$ cat config.mk
export PLATFORM = ihp-sg13g2
export DESIGN_NAME = redmule_ldst_scheduler_flat
export DESIGN_NICKNAME = d
export VERILOG_FILES = /design/src/rtl/redmule_pkg.sv /design/src/rtl/redmule_ldst_scheduler_if.sv /design/src/rtl/redmule_ldst_rsp_fifo.sv /design/src/rtl/redmule_ldst_scheduler.sv /design/src/flat_wrapper.sv
export SDC_FILE = /design/constraint.sdc
export NUM_CORES = 1
export LEC_CHECK = 0
export BUFFER_PORTS_ARGS = -buffer_cell sg13g2_buf_1
export CORE_MARGIN = 30
export CORE_UTILIZATION = 46
export DETAILED_ROUTE_END_ITERATION = 10
export PLACE_DENSITY = 0.68
export SLEW_MARGIN = 0
export SYNTH_ARGS = -nofsm -noshare
export SYNTH_HDL_FRONTEND = slang
export SYNTH_SLANG_ARGS = --single-unit
$ cat constraint.sdc
create_clock -name clk_i -period 1.6 [get_ports clk_i]
set_input_delay 0.32 -clock clk_i [delete_from_list [all_inputs] [get_ports clk_i]]
set_output_delay 0.32 -clock clk_i [all_outputs]
set_load 0.02 [all_outputs]
$ cat src/rtl/redmule_pkg.sv
// Shared types and constants for the RedMulE load/store request scheduler.
// Latency: n/a (types, constants and a combinational round-robin helper only).
// Backpressure: n/a.
package redmule_pkg;

  localparam int unsigned XsourceStreamId  = 0;
  localparam int unsigned WsourceStreamId  = 1;
  localparam int unsigned YsourceStreamId  = 2;
  localparam int unsigned NumStreamSources = 3;
  localparam int unsigned LdstOutstanding  = 4;

  // Channel selector; load ids match the stream source ids, Z is the store sink.
  typedef enum logic [1:0] {
    SEL_X = 2'd0,
    SEL_W = 2'd1,
    SEL_Y = 2'd2,
    SEL_Z = 2'd3
  } ldst_sel_e;

  typedef enum logic {
    ST_IDLE   = 1'b0,
    ST_LOCKED = 1'b1
  } ldst_state_e;

  // First asserted load request at or after ptr, wrapping over the three sources.
  function automatic logic [1:0] rr_pick(input logic [2:0] req, input logic [1:0] ptr);
    logic [1:0] res;
    logic [1:0] idx;
    logic       found;
    res   = ptr;
    found = 1'b0;
    for (int off = 0; off < 3; off++) begin
      idx = 2'((32'(ptr) + 32'(off)) % 3);
      if (!found && req[idx]) begin
        res   = idx;
        found = 1'b1;
      end
    end
    return res;
  endfunction

endpackage

$ cat src/rtl/redmule_ldst_scheduler_if.sv
// Handshake bundle between the streamer channels, the TCDM initiator and the scheduler.
// Latency: n/a (wires only).
// Backpressure: carries the HCI req/gnt pair; requesters hold req until granted.
interface redmule_ldst_scheduler_if
  import redmule_pkg::*;
#(
  parameter int unsigned NumLoad = NumStreamSources
);
  logic [NumLoad-1:0] load_req_i;
  logic [NumLoad-1:0] load_gnt_o;
  logic               store_req_i;
  logic               store_gnt_o;
  logic               tcdm_req_o;
  logic               tcdm_gnt_i;
  logic               tcdm_wen_o;
  logic [1:0]         sel_o;
  logic               tcdm_r_valid_i;
  logic [NumLoad-1:0] load_r_valid_o;
  logic               store_r_valid_o;
  logic               busy_o;
  logic               rsp_err_o;

  modport slave (
    input  load_req_i, store_req_i, tcdm_gnt_i, tcdm_r_valid_i,
    output load_gnt_o, store_gnt_o, tcdm_req_o, tcdm_wen_o, sel_o,
           load_r_valid_o, store_r_valid_o, busy_o, rsp_err_o
  );

  modport master (
    output load_req_i, store_req_i, tcdm_gnt_i, tcdm_r_valid_i,
    input  load_gnt_o, store_gnt_o, tcdm_req_o, tcdm_wen_o, sel_o,
           load_r_valid_o, store_r_valid_o, busy_o, rsp_err_o
  );
endinterface

$ cat src/rtl/redmule_ldst_rsp_fifo.sv
// Circular FIFO of 2-bit channel ids for in-flight TCDM transactions.
// Latency: head visible the cycle after push; count updates on the clock edge.
// Backpressure: push ignored when full, pop ignored when empty; push+pop keeps count.
module redmule_ldst_rsp_fifo #(
  parameter  int unsigned DEPTH = 4,
  localparam int unsigned AW    = $clog2(DEPTH),
  localparam int unsigned CW    = AW + 1
) (
  input  logic          clk_i,
  input  logic          rst_ni,
  input  logic          clear_i,
  input  logic          push_i,
  input  logic [1:0]    data_i,
  input  logic          pop_i,
  output logic [1:0]    data_o,
  output logic          full_o,
  output logic          empty_o,
  output logic [CW-1:0] count_o
);

  logic [1:0]    mem_q [DEPTH];
  logic [1:0]    mem_d [DEPTH];
  logic [AW-1:0] wr_ptr_q, wr_ptr_d;
  logic [AW-1:0] rd_ptr_q, rd_ptr_d;
  logic [CW-1:0] count_q, count_d;
  logic          push_ok, pop_ok;

  assign full_o  = (count_q == CW'(DEPTH));
  assign empty_o = (count_q == '0);
  assign count_o = count_q;
  assign data_o  = mem_q[rd_ptr_q];
  assign push_ok = push_i && !full_o;
  assign pop_ok  = pop_i && !empty_o;

  // Pointer, count and storage update; pointers wrap naturally at the power-of-two depth.
  always_comb begin
    mem_d    = mem_q;
    wr_ptr_d = wr_ptr_q;
    rd_ptr_d = rd_ptr_q;
    count_d  = count_q;
    if (clear_i) begin
      wr_ptr_d = '0;
      rd_ptr_d = '0;
      count_d  = '0;
    end else begin
      if (push_ok) begin
        mem_d[wr_ptr_q] = data_i;
        wr_ptr_d        = wr_ptr_q + 1'b1;
      end
      if (pop_ok) begin
        rd_ptr_d = rd_ptr_q + 1'b1;
      end
      count_d = count_q + CW'(push_ok) - CW'(pop_ok);
    end
  end

  // State registers.
  always_ff @(posedge clk_i or negedge rst_ni) begin
    if (!rst_ni) begin
      for (int i = 0; i < int'(DEPTH); i++) mem_q[i] <= '0;
      wr_ptr_q <= '0;
      rd_ptr_q <= '0;
      count_q  <= '0;
    end else begin
      mem_q    <= mem_d;
      wr_ptr_q <= wr_ptr_d;
      rd_ptr_q <= rd_ptr_d;
      count_q  <= count_d;
    end
  end

endmodule

$ cat src/rtl/redmule_ldst_scheduler.sv
// Arbitrates X/W/Y loads and Z stores onto one TCDM port; routes in-order responses by id.
// Latency: 0-cycle req->tcdm_req/sel path; responses routed combinationally from the id FIFO head.
// Backpressure: selection locked across gnt stalls; no issue at OUTSTANDING in flight. Optional counters: REDMULE_LDST_SCHED_PERF_EN.
module redmule_ldst_scheduler
  import redmule_pkg::*;
#(
  parameter int unsigned OUTSTANDING = LdstOutstanding,
  parameter int unsigned NumLoad     = NumStreamSources
) (
  input  logic                     clk_i,
  input  logic                     rst_ni,
  input  logic                     clear_i,
  input  logic                     enable_i,
  redmule_ldst_scheduler_if.slave  bus
`ifdef REDMULE_LDST_SCHED_PERF_EN
  ,
  output logic [31:0]              perf_stall_o,
  output logic [31:0]              perf_full_o
`endif
);

  localparam int unsigned CW = $clog2(OUTSTANDING) + 1;

  ldst_state_e   state_q, state_d;
  ldst_sel_e     lock_sel_q, lock_sel_d;
  logic [1:0]    rr_ptr_q, rr_ptr_d;
  logic          last_was_store_q, last_was_store_d;
  logic          rsp_err_q, rsp_err_d;

  ldst_sel_e     sel;
  logic          req, hs, load_any, eligible;
  logic [1:0]    rr_idx;
  logic [1:0]    head;
  logic          full, empty, pop;
  logic [CW-1:0] count;

  assign load_any = |bus.load_req_i;
  assign rr_idx   = rr_pick(bus.load_req_i, rr_ptr_q);
  assign eligible = enable_i && !full;

  // Request selection: a locked transaction wins; otherwise class arbitration then load round-robin.
  always_comb begin
    req = 1'b0;
    sel = SEL_X;
    if (state_q == ST_LOCKED) begin
      req = 1'b1;
      sel = lock_sel_q;
    end else if (eligible && (load_any || bus.store_req_i)) begin
      req = 1'b1;
      if (bus.store_req_i && (!load_any || !last_was_store_q)) sel = SEL_Z;
      else                                                     sel = ldst_sel_e'(rr_idx);
    end
  end

  assign hs = req && bus.tcdm_gnt_i;

  // Grant fan-out and response routing from the id FIFO head.
  always_comb begin
    for (int i = 0; i < 3; i++) begin
      bus.load_gnt_o[i]     = hs && (sel == ldst_sel_e'(2'(i)));
      bus.load_r_valid_o[i] = pop && (head == 2'(i));
    end
  end

  assign pop                 = bus.tcdm_r_valid_i && !empty;
  assign bus.store_gnt_o     = hs && (sel == SEL_Z);
  assign bus.store_r_valid_o = pop && (head == SEL_Z);
  assign bus.tcdm_req_o      = req;
  assign bus.tcdm_wen_o      = req && (sel != SEL_Z);
  assign bus.sel_o           = sel;
  assign bus.busy_o          = (count != '0) || (state_q == ST_LOCKED);
  assign bus.rsp_err_o       = rsp_err_q;

  // Next-state: lock on ungranted request, release on grant; clear returns everything to idle.
  always_comb begin
    state_d          = state_q;
    lock_sel_d       = lock_sel_q;
    rr_ptr_d         = rr_ptr_q;
    last_was_store_d = last_was_store_q;
    rsp_err_d        = rsp_err_q;
    if (clear_i) begin
      state_d          = ST_IDLE;
      lock_sel_d       = SEL_X;
      rr_ptr_d         = '0;
      last_was_store_d = 1'b0;
      rsp_err_d        = 1'b0;
    end else begin
      case (state_q)
        ST_IDLE:   if (req && !bus.tcdm_gnt_i) begin
                     state_d    = ST_LOCKED;
                     lock_sel_d = sel;
                   end
        ST_LOCKED: if (bus.tcdm_gnt_i) state_d = ST_IDLE;
        default:   state_d = ST_IDLE;
      endcase
      if (hs) begin
        last_was_store_d = (sel == SEL_Z);
        if (sel != SEL_Z) rr_ptr_d = (sel == SEL_Y) ? 2'd0 : 2'(sel) + 2'd1;
      end
      if (bus.tcdm_r_valid_i && empty) rsp_err_d = 1'b1;
    end
  end

  // State registers.
  always_ff @(posedge clk_i or negedge rst_ni) begin
    if (!rst_ni) begin
      state_q          <= ST_IDLE;
      lock_sel_q       <= SEL_X;
      rr_ptr_q         <= '0;
      last_was_store_q <= 1'b0;
      rsp_err_q        <= 1'b0;
    end else begin
      state_q          <= state_d;
      lock_sel_q       <= lock_sel_d;
      rr_ptr_q         <= rr_ptr_d;
      last_was_store_q <= last_was_store_d;
      rsp_err_q        <= rsp_err_d;
    end
  end

  redmule_ldst_rsp_fifo #(
    .DEPTH (OUTSTANDING)
  ) i_rsp_fifo (
    .clk_i   (clk_i),
    .rst_ni  (rst_ni),
    .clear_i (clear_i),
    .push_i  (hs),
    .data_i  (sel),
    .pop_i   (pop),
    .data_o  (head),
    .full_o  (full),
    .empty_o (empty),
    .count_o (count)
  );

`ifdef REDMULE_LDST_SCHED_PERF_EN
  logic [31:0] perf_stall_q, perf_stall_d;
  logic [31:0] perf_full_q, perf_full_d;

  // Saturating stall and full-blocked cycle counters.
  always_comb begin
    perf_stall_d = perf_stall_q;
    perf_full_d  = perf_full_q;
    if (clear_i) begin
      perf_stall_d = '0;
      perf_full_d  = '0;
    end else begin
      if ((state_q == ST_LOCKED) && (perf_stall_q != '1)) perf_stall_d = perf_stall_q + 32'd1;
      if ((state_q == ST_IDLE) && enable_i && full && (load_any || bus.store_req_i) &&
          (perf_full_q != '1)) perf_full_d = perf_full_q + 32'd1;
    end
  end

  // Counter registers.
  always_ff @(posedge clk_i or negedge rst_ni) begin
    if (!rst_ni) begin
      perf_stall_q <= '0;
      perf_full_q  <= '0;
    end else begin
      perf_stall_q <= perf_stall_d;
      perf_full_q  <= perf_full_d;
    end
  end

  assign perf_stall_o = perf_stall_q;
  assign perf_full_o  = perf_full_q;
`endif

endmodule

$ cat src/flat_wrapper.sv
// flat-port wrapper written by rule: the top's interface ports become plain ports
module redmule_ldst_scheduler_flat import redmule_pkg::*;
#(
  parameter int unsigned OUTSTANDING = LdstOutstanding,
  parameter int unsigned NumLoad     = NumStreamSources
)
  (clk_i, rst_ni, clear_i, enable_i, bus_load_req_i, bus_store_req_i, bus_tcdm_gnt_i, bus_tcdm_r_valid_i, bus_load_gnt_o, bus_store_gnt_o, bus_tcdm_req_o, bus_tcdm_wen_o, bus_sel_o, bus_load_r_valid_o, bus_store_r_valid_o, bus_busy_o, bus_rsp_err_o);
  redmule_ldst_scheduler_if #(.NumLoad(NumLoad)) bus_i ();
  input  logic clk_i;
  input  logic rst_ni;
  input  logic clear_i;
  input  logic enable_i;
  input wire logic [$bits(bus_i.load_req_i)-1:0] bus_load_req_i;
  input wire logic [$bits(bus_i.store_req_i)-1:0] bus_store_req_i;
  input wire logic [$bits(bus_i.tcdm_gnt_i)-1:0] bus_tcdm_gnt_i;
  input wire logic [$bits(bus_i.tcdm_r_valid_i)-1:0] bus_tcdm_r_valid_i;
  output wire logic [$bits(bus_i.load_gnt_o)-1:0] bus_load_gnt_o;
  output wire logic [$bits(bus_i.store_gnt_o)-1:0] bus_store_gnt_o;
  output wire logic [$bits(bus_i.tcdm_req_o)-1:0] bus_tcdm_req_o;
  output wire logic [$bits(bus_i.tcdm_wen_o)-1:0] bus_tcdm_wen_o;
  output wire logic [$bits(bus_i.sel_o)-1:0] bus_sel_o;
  output wire logic [$bits(bus_i.load_r_valid_o)-1:0] bus_load_r_valid_o;
  output wire logic [$bits(bus_i.store_r_valid_o)-1:0] bus_store_r_valid_o;
  output wire logic [$bits(bus_i.busy_o)-1:0] bus_busy_o;
  output wire logic [$bits(bus_i.rsp_err_o)-1:0] bus_rsp_err_o;
  assign bus_i.load_req_i = bus_load_req_i;
  assign bus_i.store_req_i = bus_store_req_i;
  assign bus_i.tcdm_gnt_i = bus_tcdm_gnt_i;
  assign bus_i.tcdm_r_valid_i = bus_tcdm_r_valid_i;
  assign bus_load_gnt_o = bus_i.load_gnt_o;
  assign bus_store_gnt_o = bus_i.store_gnt_o;
  assign bus_tcdm_req_o = bus_i.tcdm_req_o;
  assign bus_tcdm_wen_o = bus_i.tcdm_wen_o;
  assign bus_sel_o = bus_i.sel_o;
  assign bus_load_r_valid_o = bus_i.load_r_valid_o;
  assign bus_store_r_valid_o = bus_i.store_r_valid_o;
  assign bus_busy_o = bus_i.busy_o;
  assign bus_rsp_err_o = bus_i.rsp_err_o;
  redmule_ldst_scheduler #(.OUTSTANDING(OUTSTANDING), .NumLoad(NumLoad)) u_core (.clk_i(clk_i), .rst_ni(rst_ni), .clear_i(clear_i), .enable_i(enable_i), .bus(bus_i));
endmodule
==> flow_summary.yaml, run 1 <==
yosys:
  syn_inst: 138
  syn_nets: 148
  synth_area_leaders: "dfrbpq_1 48%, mux2_1 6.4%, nor2_1 5.8%, a21oi_1 4.4%, mux4_1 3.4%"
  synth_seq_area_share_pct: 47.6
  synth-main-ff-cell: "dfrbpq_1"
  synth_area_um2: 2260
  synth.distinct_cells: 28
  synth_most_common_cell: "dfrbpq_1"
  synth_top_area_share_pct: 47.6
  yosys_warnings: 1
  synth_common_cells: "22 x dfrbpq_1, 18 x nor2_1, 12 x inv_1, 11 x a21oi_1, 9 x nand2_1"
  syn_area_per_cell_um2: 16.4
  yosysTopAreaCell: "dfrbpq_1"
  yosys_register_bits: 22
power:
  p_sw_mw: 0.282
  power_density_nw_per_um2: 480
  seqPwrFrac_pct: 63.8
  p_int_mw: 1.05
  sw_frac_of_total_pct: 21.2
  combinationalPowerShare_pct: 17.9
  peakVddDrop_mv: 3.06
  p_leak_nw: 134
  clkPwrFrac_pct: 18.3
worst_setup_path:
  cp.arrival_ns: 1.22
  path_class: "in2out"
  cp_cell_sequence: "buf_1, nor3_2, a221oi_1, buf_2, and2_1, a21oi_2, buf_2, and3_1, buf_2"
  cp.required_ns: 1.28
  endpoint_kind: "output port"
  critPathLaunchType: "input pin"
  path_max_fanout: 4
  worst_path_most_repeated_cell: "buf_2"
  crit_path_max_incr_delay_ns: 0.13
  crit_slowest_cell: "nor3_2"
routing:
  wl_metal3_um: 1870
  post-route-drc-count: 0
  drt-metal2-wl_um: 2550
  vias: 1159
  drt.antenna.violating_nets: 0
  routed-wl-metal4_um: 144
  firstDrtPassIters: 4
  drtIter0Drc: 105
  avgRoutedWirePerCell_um: 23.3
  wl_um: 4560
  vias_per_cell: 5.91
placed_design:
  port_buffers: 23
  post-dp-hpwl_um: 3660
  gp_congestion: 0.494
  placed_area_um2: 2570
timing:
  rsz0062_at_grt: "yes"
  worst_pin_slew_ns: 0.256
  max-slew-margin-rel_pct: 89.8
  drv_fanout: 0
  final_hold_viol_count: 0
  max_freq_ghz: 0.651
  post-route-min-period_ns: 1.54
  min_period_over_period_pct: 96.0
  slew_violations: 0
  fin_skew_ns: 0.00794
  finalSetupViolCount: 0
layout:
  n_fill_cell: 268
  antenna_cells: 0
  final_util_pct: 58.6
  final_area_um2: 2780
  drive_gt1_share_pct: 17.3
  final_nets: 206
  area_delta_synth_final_pct: 22.7
global_route:
  grt_pass1_wl_um: 7120
  grt_pass1_vias: 1182
  grt_start_max_net_pins: 9
  grt_overflow: 0
  grtUsageTotal_pct: 3.69
  antenna_found_initial: 0
clock_network:
  cts-root-buf: "buf_4"
  cts.sinks: 22
  cts.path.max_buffers: 2
  cts.reportedPaths.clkPinSlew_ns: 0.05
  htreeDepth: 2
  numCtsBuffers: 5
  clock_latency_ns: 0.19
  cts_tree: "built"
run_status:
  status: "complete, no violations"
floorplanning:
  die_y_um: 130
  die_area_um2: 16900
  core_region_area_um2: 4740
  n_tap_cell: 0
  die_x_um: 130
  io_pins: 24
  row_count: 18
  start_util_pct: 47.8
hold_path:
  hold_path.class: "reg2reg"
flow_run:
  drv_cap: 0
-- cell usage in the layout, fill, tap and decap left out, types with 3 or more instances in the layout --
master / instances
xnor2_1: 4
nand2b_1: 5
nor2b_1: 4
dfrbpq_1: 19
buf_1: 42
buf_4: 6
mux2_1: 8
nand2_1: 8
inv_1: 13
nand2_2: 4
o21ai_1: 7
a21oi_1: 9
nand3_1: 5
buf_2: 10
nor3_2: 4
and2_1: 3
nor3_1: 4
nor2_1: 17
dfrbpq_2: 3
-- metal layers --
layer / global-route usage (%) / share of wire, %
Metal3: 5.46 / 41
Metal5: 0 / 0
Metal2: 9.79 / 56
Metal4: 0 / 3.2
-- power by group through the flow --
stage                     clock network, mW  registers [mW]  logic [mW]
after floorplan                           0           0.854       0.144
after global placement                    0           0.858       0.214
after detailed placement                  0           0.862       0.217
after CTS                             0.251           0.853       0.227
after global routing                  0.268           0.853       0.261
final                                 0.244           0.851       0.238
-- cell type report --
| cell class | instances | area (µm²) | area share [%] |
|---|---|---|---|
| Inverter | 13 | 74.4 | 2.68 |
| Clock buffer | 5 | 72.6 | 2.61 |
| Timing Repair Buffer | 53 | 410 | 14.8 |
| Multi-Input combinational cell | 101 | 1120 | 40.5 |
| Clock inverter | 2 | 10.9 | 0.392 |
| Sequential cell | 22 | 1080 | 39.0 |
-- cells by family after synthesis --
group | share of synthesized area, %
DFF | 47.6
xor gates and xnor gates | 3.85
buffers and inverters | 3.85
muxes | 9.78
AOI/OAI and AO/OA | 9.54
and+or+nand+nor | 25.3
-- worst max-delay path: cells and delay by family --
family                 cells  cell delay (ns)
AOI/OAI and AO/OA          2             0.18
buffers and inverters      4             0.39
and+or+nand+nor            3             0.34
-- worst paths after layout --
path | startpoint | slack (ns) | cells past startpoint | endpoint
max | bus_load_req_i[0] | 0.06 | 9 | bus_load_gnt_o[1]
min | u_core.bus.rsp_err_o | 0.29 | 2 | u_core.bus.rsp_err_o
max reg2reg | u_core.i_rsp_fifo.count_o[0] | 0.12 | 12 | u_core.i_rsp_fifo.mem_q[1]
min reg2reg | u_core.bus.rsp_err_o | 0.29 | 2 | u_core.bus.rsp_err_o
max in group asynchronous | rst_ni | 0.85 | 2 | u_core.i_rsp_fifo.rd_ptr_q[0]
min in group asynchronous | rst_ni | 0.46 | 1 | u_core.i_rsp_fifo.mem_q[4]
-- stage by stage --
stage	hold WS [ns]	cells	setup slack (ns)	power [mW]	setup TNS [ns]
floorplan	0.282	138	0.0234	0.998	0
global placement	0.274	180	0.00434	1.07	0
detailed placement	0.274	180	-0.00792	1.08	-0.0112
CTS	0.288	193	0.00215	1.33	0
global route	0.309	196	-0.00651	1.38	-0.00651
finish	0.286	196	0.0641	1.33	0
-- repair_timing --
item                                    CTS  global route
endpoints found under the hold margin     0             0
setup buffers                             6             4
pin swaps                                 2             8
hold buffers                              0             0
endpoints found under the setup margin    7            16
resized for setup                         5            12
-- state kept, by name (all words and copies together) (netlist names) --
name	cells
u_core.i_rsp_fifo.rd_ptr_q	2
u_core.i_rsp_fifo.count_o	3
u_core.rr_ptr_q	2
u_core.last_was_store_q	1
u_core.bus.rsp_err_o	1
u_core.state_q	1
u_core.lock_sel_q	2
u_core.i_rsp_fifo.mem_q	8
u_core.i_rsp_fifo.wr_ptr_q	2
Note: power is estimated with default switching activity, not from simulation.
==> run 2, diff against run 1 <==
--- a/config.mk
+++ b/config.mk
@@ -9,6 +9,7 @@
 export CORE_MARGIN = 30
 export CORE_UTILIZATION = 46
 export DETAILED_ROUTE_END_ITERATION = 10
+export MAX_ROUTING_LAYER = Metal4
 export PLACE_DENSITY = 0.68
 export SLEW_MARGIN = 0
 export SYNTH_ARGS = -nofsm -noshare
==> run 2 against run 1 <==
Net effect: largest power group unchanged; combinational power about the same; final area unchanged; sequential power hardly changed; non-clock buffer count stayed put.
==> flow_summary.yaml, run 2 (synthesis results as in run 1) <==
run_status:
  status: "complete, no violations"
global_route:
  grtUsageTotal_pct: 5.14
  grt_pass1_vias: 1190
  grt_start_max_net_pins: 9
  antenna_found_initial: 0
  grt_overflow: 0
  grt_pass1_wl_um: 7160
worst_setup_path:
  rrSetupSlack_ns: 0.12
  cp.required_ns: 1.28
  cp_cell_sequence: "buf_1, nor3_2, a221oi_1, buf_2, and2_1, a21oi_2, buf_2, and3_1, buf_2"
  critPathLaunchType: "input pin"
  critPathBufInv: 4
  worst_path_most_repeated_cell: "buf_2"
  cp.arrival_ns: 1.22
  r2r-start: "u_core.i_rsp_fifo.count_o[0]"
  crit_slowest_cell: "nor3_2"
  crit_path_max_incr_delay_ns: 0.13
  path_max_fanout: 4
  critPathTopFamily: "buffers and inverters"
  reg2reg_to: "u_core.i_rsp_fifo.mem_q[1]"
  reg2regPathDepth: 12
  crit_start: "bus_load_req_i[0]"
  endpoint_kind: "output port"
  path_class: "in2out"
layout:
  antenna_cells: 0
  regMostFlops: "u_core.i_rsp_fifo.mem_q"
  seq_area_um2: 1080
  layout_commonest_cell: "buf_1"
  final_area_um2: 2780
  multi_input_area_um2: 1120
  final_nets: 206
  area_delta_synth_final_pct: 22.7
  final_util_pct: 58.6
  n_fill_cell: 268
  final_cell_mix: "42 x buf_1, 19 x dfrbpq_1, 17 x nor2_1"
  largest_register_ff_count: 8
  drive_gt1_share_pct: 17.3
timing:
  max-slew-margin-rel_pct: 90.1
  drv_fanout: 0
  max_freq_ghz: 0.651
  final_hold_viol_count: 0
  rsz0062_at_grt: "yes"
  finalSetupViolCount: 0
  slew_violations: 0
  fin_skew_ns: 0.00850
  min_period_over_period_pct: 96.0
  worst_pin_slew_ns: 0.248
  post-route-min-period_ns: 1.54
routing:
  drtIter0Drc: 90
  wl_metal3_um: 1870
  drt-metal2-wl_um: 2510
  top_layer: "Metal4"
  vias: 1165
  avgRoutedWirePerCell_um: 23.1
  wl_um: 4540
  post-route-drc-count: 0
  vias_per_cell: 5.94
  routed-wl-metal4_um: 156
  drt.antenna.violating_nets: 0
  firstDrtPassIters: 4
clock_network:
  cts-root-buf: "buf_4"
  numCtsBuffers: 5
  htreeDepth: 2
  cts.sinks: 22
  cts.path.max_buffers: 2
  cts.reportedPaths.clkPinSlew_ns: 0.04
  clock_latency_ns: 0.19
  cts_tree: "built"
hold_path:
  hold_path.class: "reg2reg"
  hold_start: "u_core.bus.rsp_err_o"
  holdPathEnd: "u_core.bus.rsp_err_o"
  hold_depth: 2
floorplanning:
  io_pins: 24
  core_region_area_um2: 4740
  start_util_pct: 47.8
  die_area_um2: 16900
  n_tap_cell: 0
  die_x_um: 130
  die_y_um: 130
  row_count: 18
placed_design:
  post-dp-hpwl_um: 3660
  port_buffers: 23
  gp_congestion: 0.609
  placed_area_um2: 2570
power:
  sw_frac_of_total_pct: 21.2
  power_density_nw_per_um2: 481
  seqPwrFrac_pct: 63.8
  p_int_mw: 1.05
  peakVddDrop_mv: 3.07
  clkPwrFrac_pct: 18.3
  combinationalPowerShare_pct: 17.9
  p_leak_nw: 134
  p_sw_mw: 0.283
flow_run:
  drv_cap: 0
## run 2: worst max path at each step
stage / slack (ns) / cells after the start / to
final: 0.06 / 9 / bus_load_gnt_o[1]
after global routing: -0.007 / 10 / bus_store_gnt_o
after CTS: 0.002 / 10 / bus_load_gnt_o[0]
after detailed placement: -0.008 / 9 / bus_load_gnt_o[0]
after global placement: 0.004 / 9 / bus_load_gnt_o[0]
after floorplan: 0.02 / 6 / bus_load_gnt_o[1]
## run 2: per-stage QoR
step                      setup WS [ns]  setup TNS, ns  power, mW  hold WS, ns  instances
after floorplan                  0.0234              0      0.998        0.282        138
after global placement          0.00434              0       1.07        0.274        180
after detailed placement       -0.00792        -0.0112       1.08        0.274        180
after CTS                       0.00215              0       1.33        0.288        193
after global routing           -0.00651       -0.00651       1.38        0.309        196
final                            0.0634              0       1.33        0.288        196
## run 2: layout make-up
type	count	share of cell area, %
Timing Repair Buffer	53	14.8
Clock inverter	2	0.392
Inverter	13	2.68
Multi-Input combinational cell	101	40.5
Sequential cell	22	39.0
Clock buffer	5	2.61
## run 2: power groups by stage
stage	Combinational [mW]	Sequential, mW	Clock (mW)
floorplan	0.144	0.854	0
global placement	0.214	0.858	0
detailed placement	0.217	0.862	0
CTS	0.227	0.853	0.251
global route	0.261	0.854	0.269
finish	0.238	0.851	0.245
## run 2: worst register-to-register path, stage delays in order (launching register included)
cell and delay, ns:
dfrbpq_2 0.20, nor2_2 0.04, a221oi_1 0.13, buf_2 0.12, buf_1 0.07, buf_1 0.06, buf_1 0.06, buf_1 0.08
o21ai_1 0.08, buf_4 0.09, nor3_2 0.12, and2_2 0.14, mux2_1 0.16
## run 2: per-layer routing
metal,up-vias,track usage (%)
Metal1,606,-
Metal2,525,9.87
Metal3,34,5.46
Metal4,0,0
Metal5,-,-
## run 2: repair_timing
| action | in CTS | in global routing |
|---|---|---|
| hold buffers | 0 | 0 |
| gates cloned | 0 | 0 |
| hold endpoints to repair | 0 | 0 |
| pin swaps | 2 | 8 |
| setup buffers | 6 | 4 |
| setup endpoints to repair | 7 | 16 |
| resized for setup | 5 | 12 |
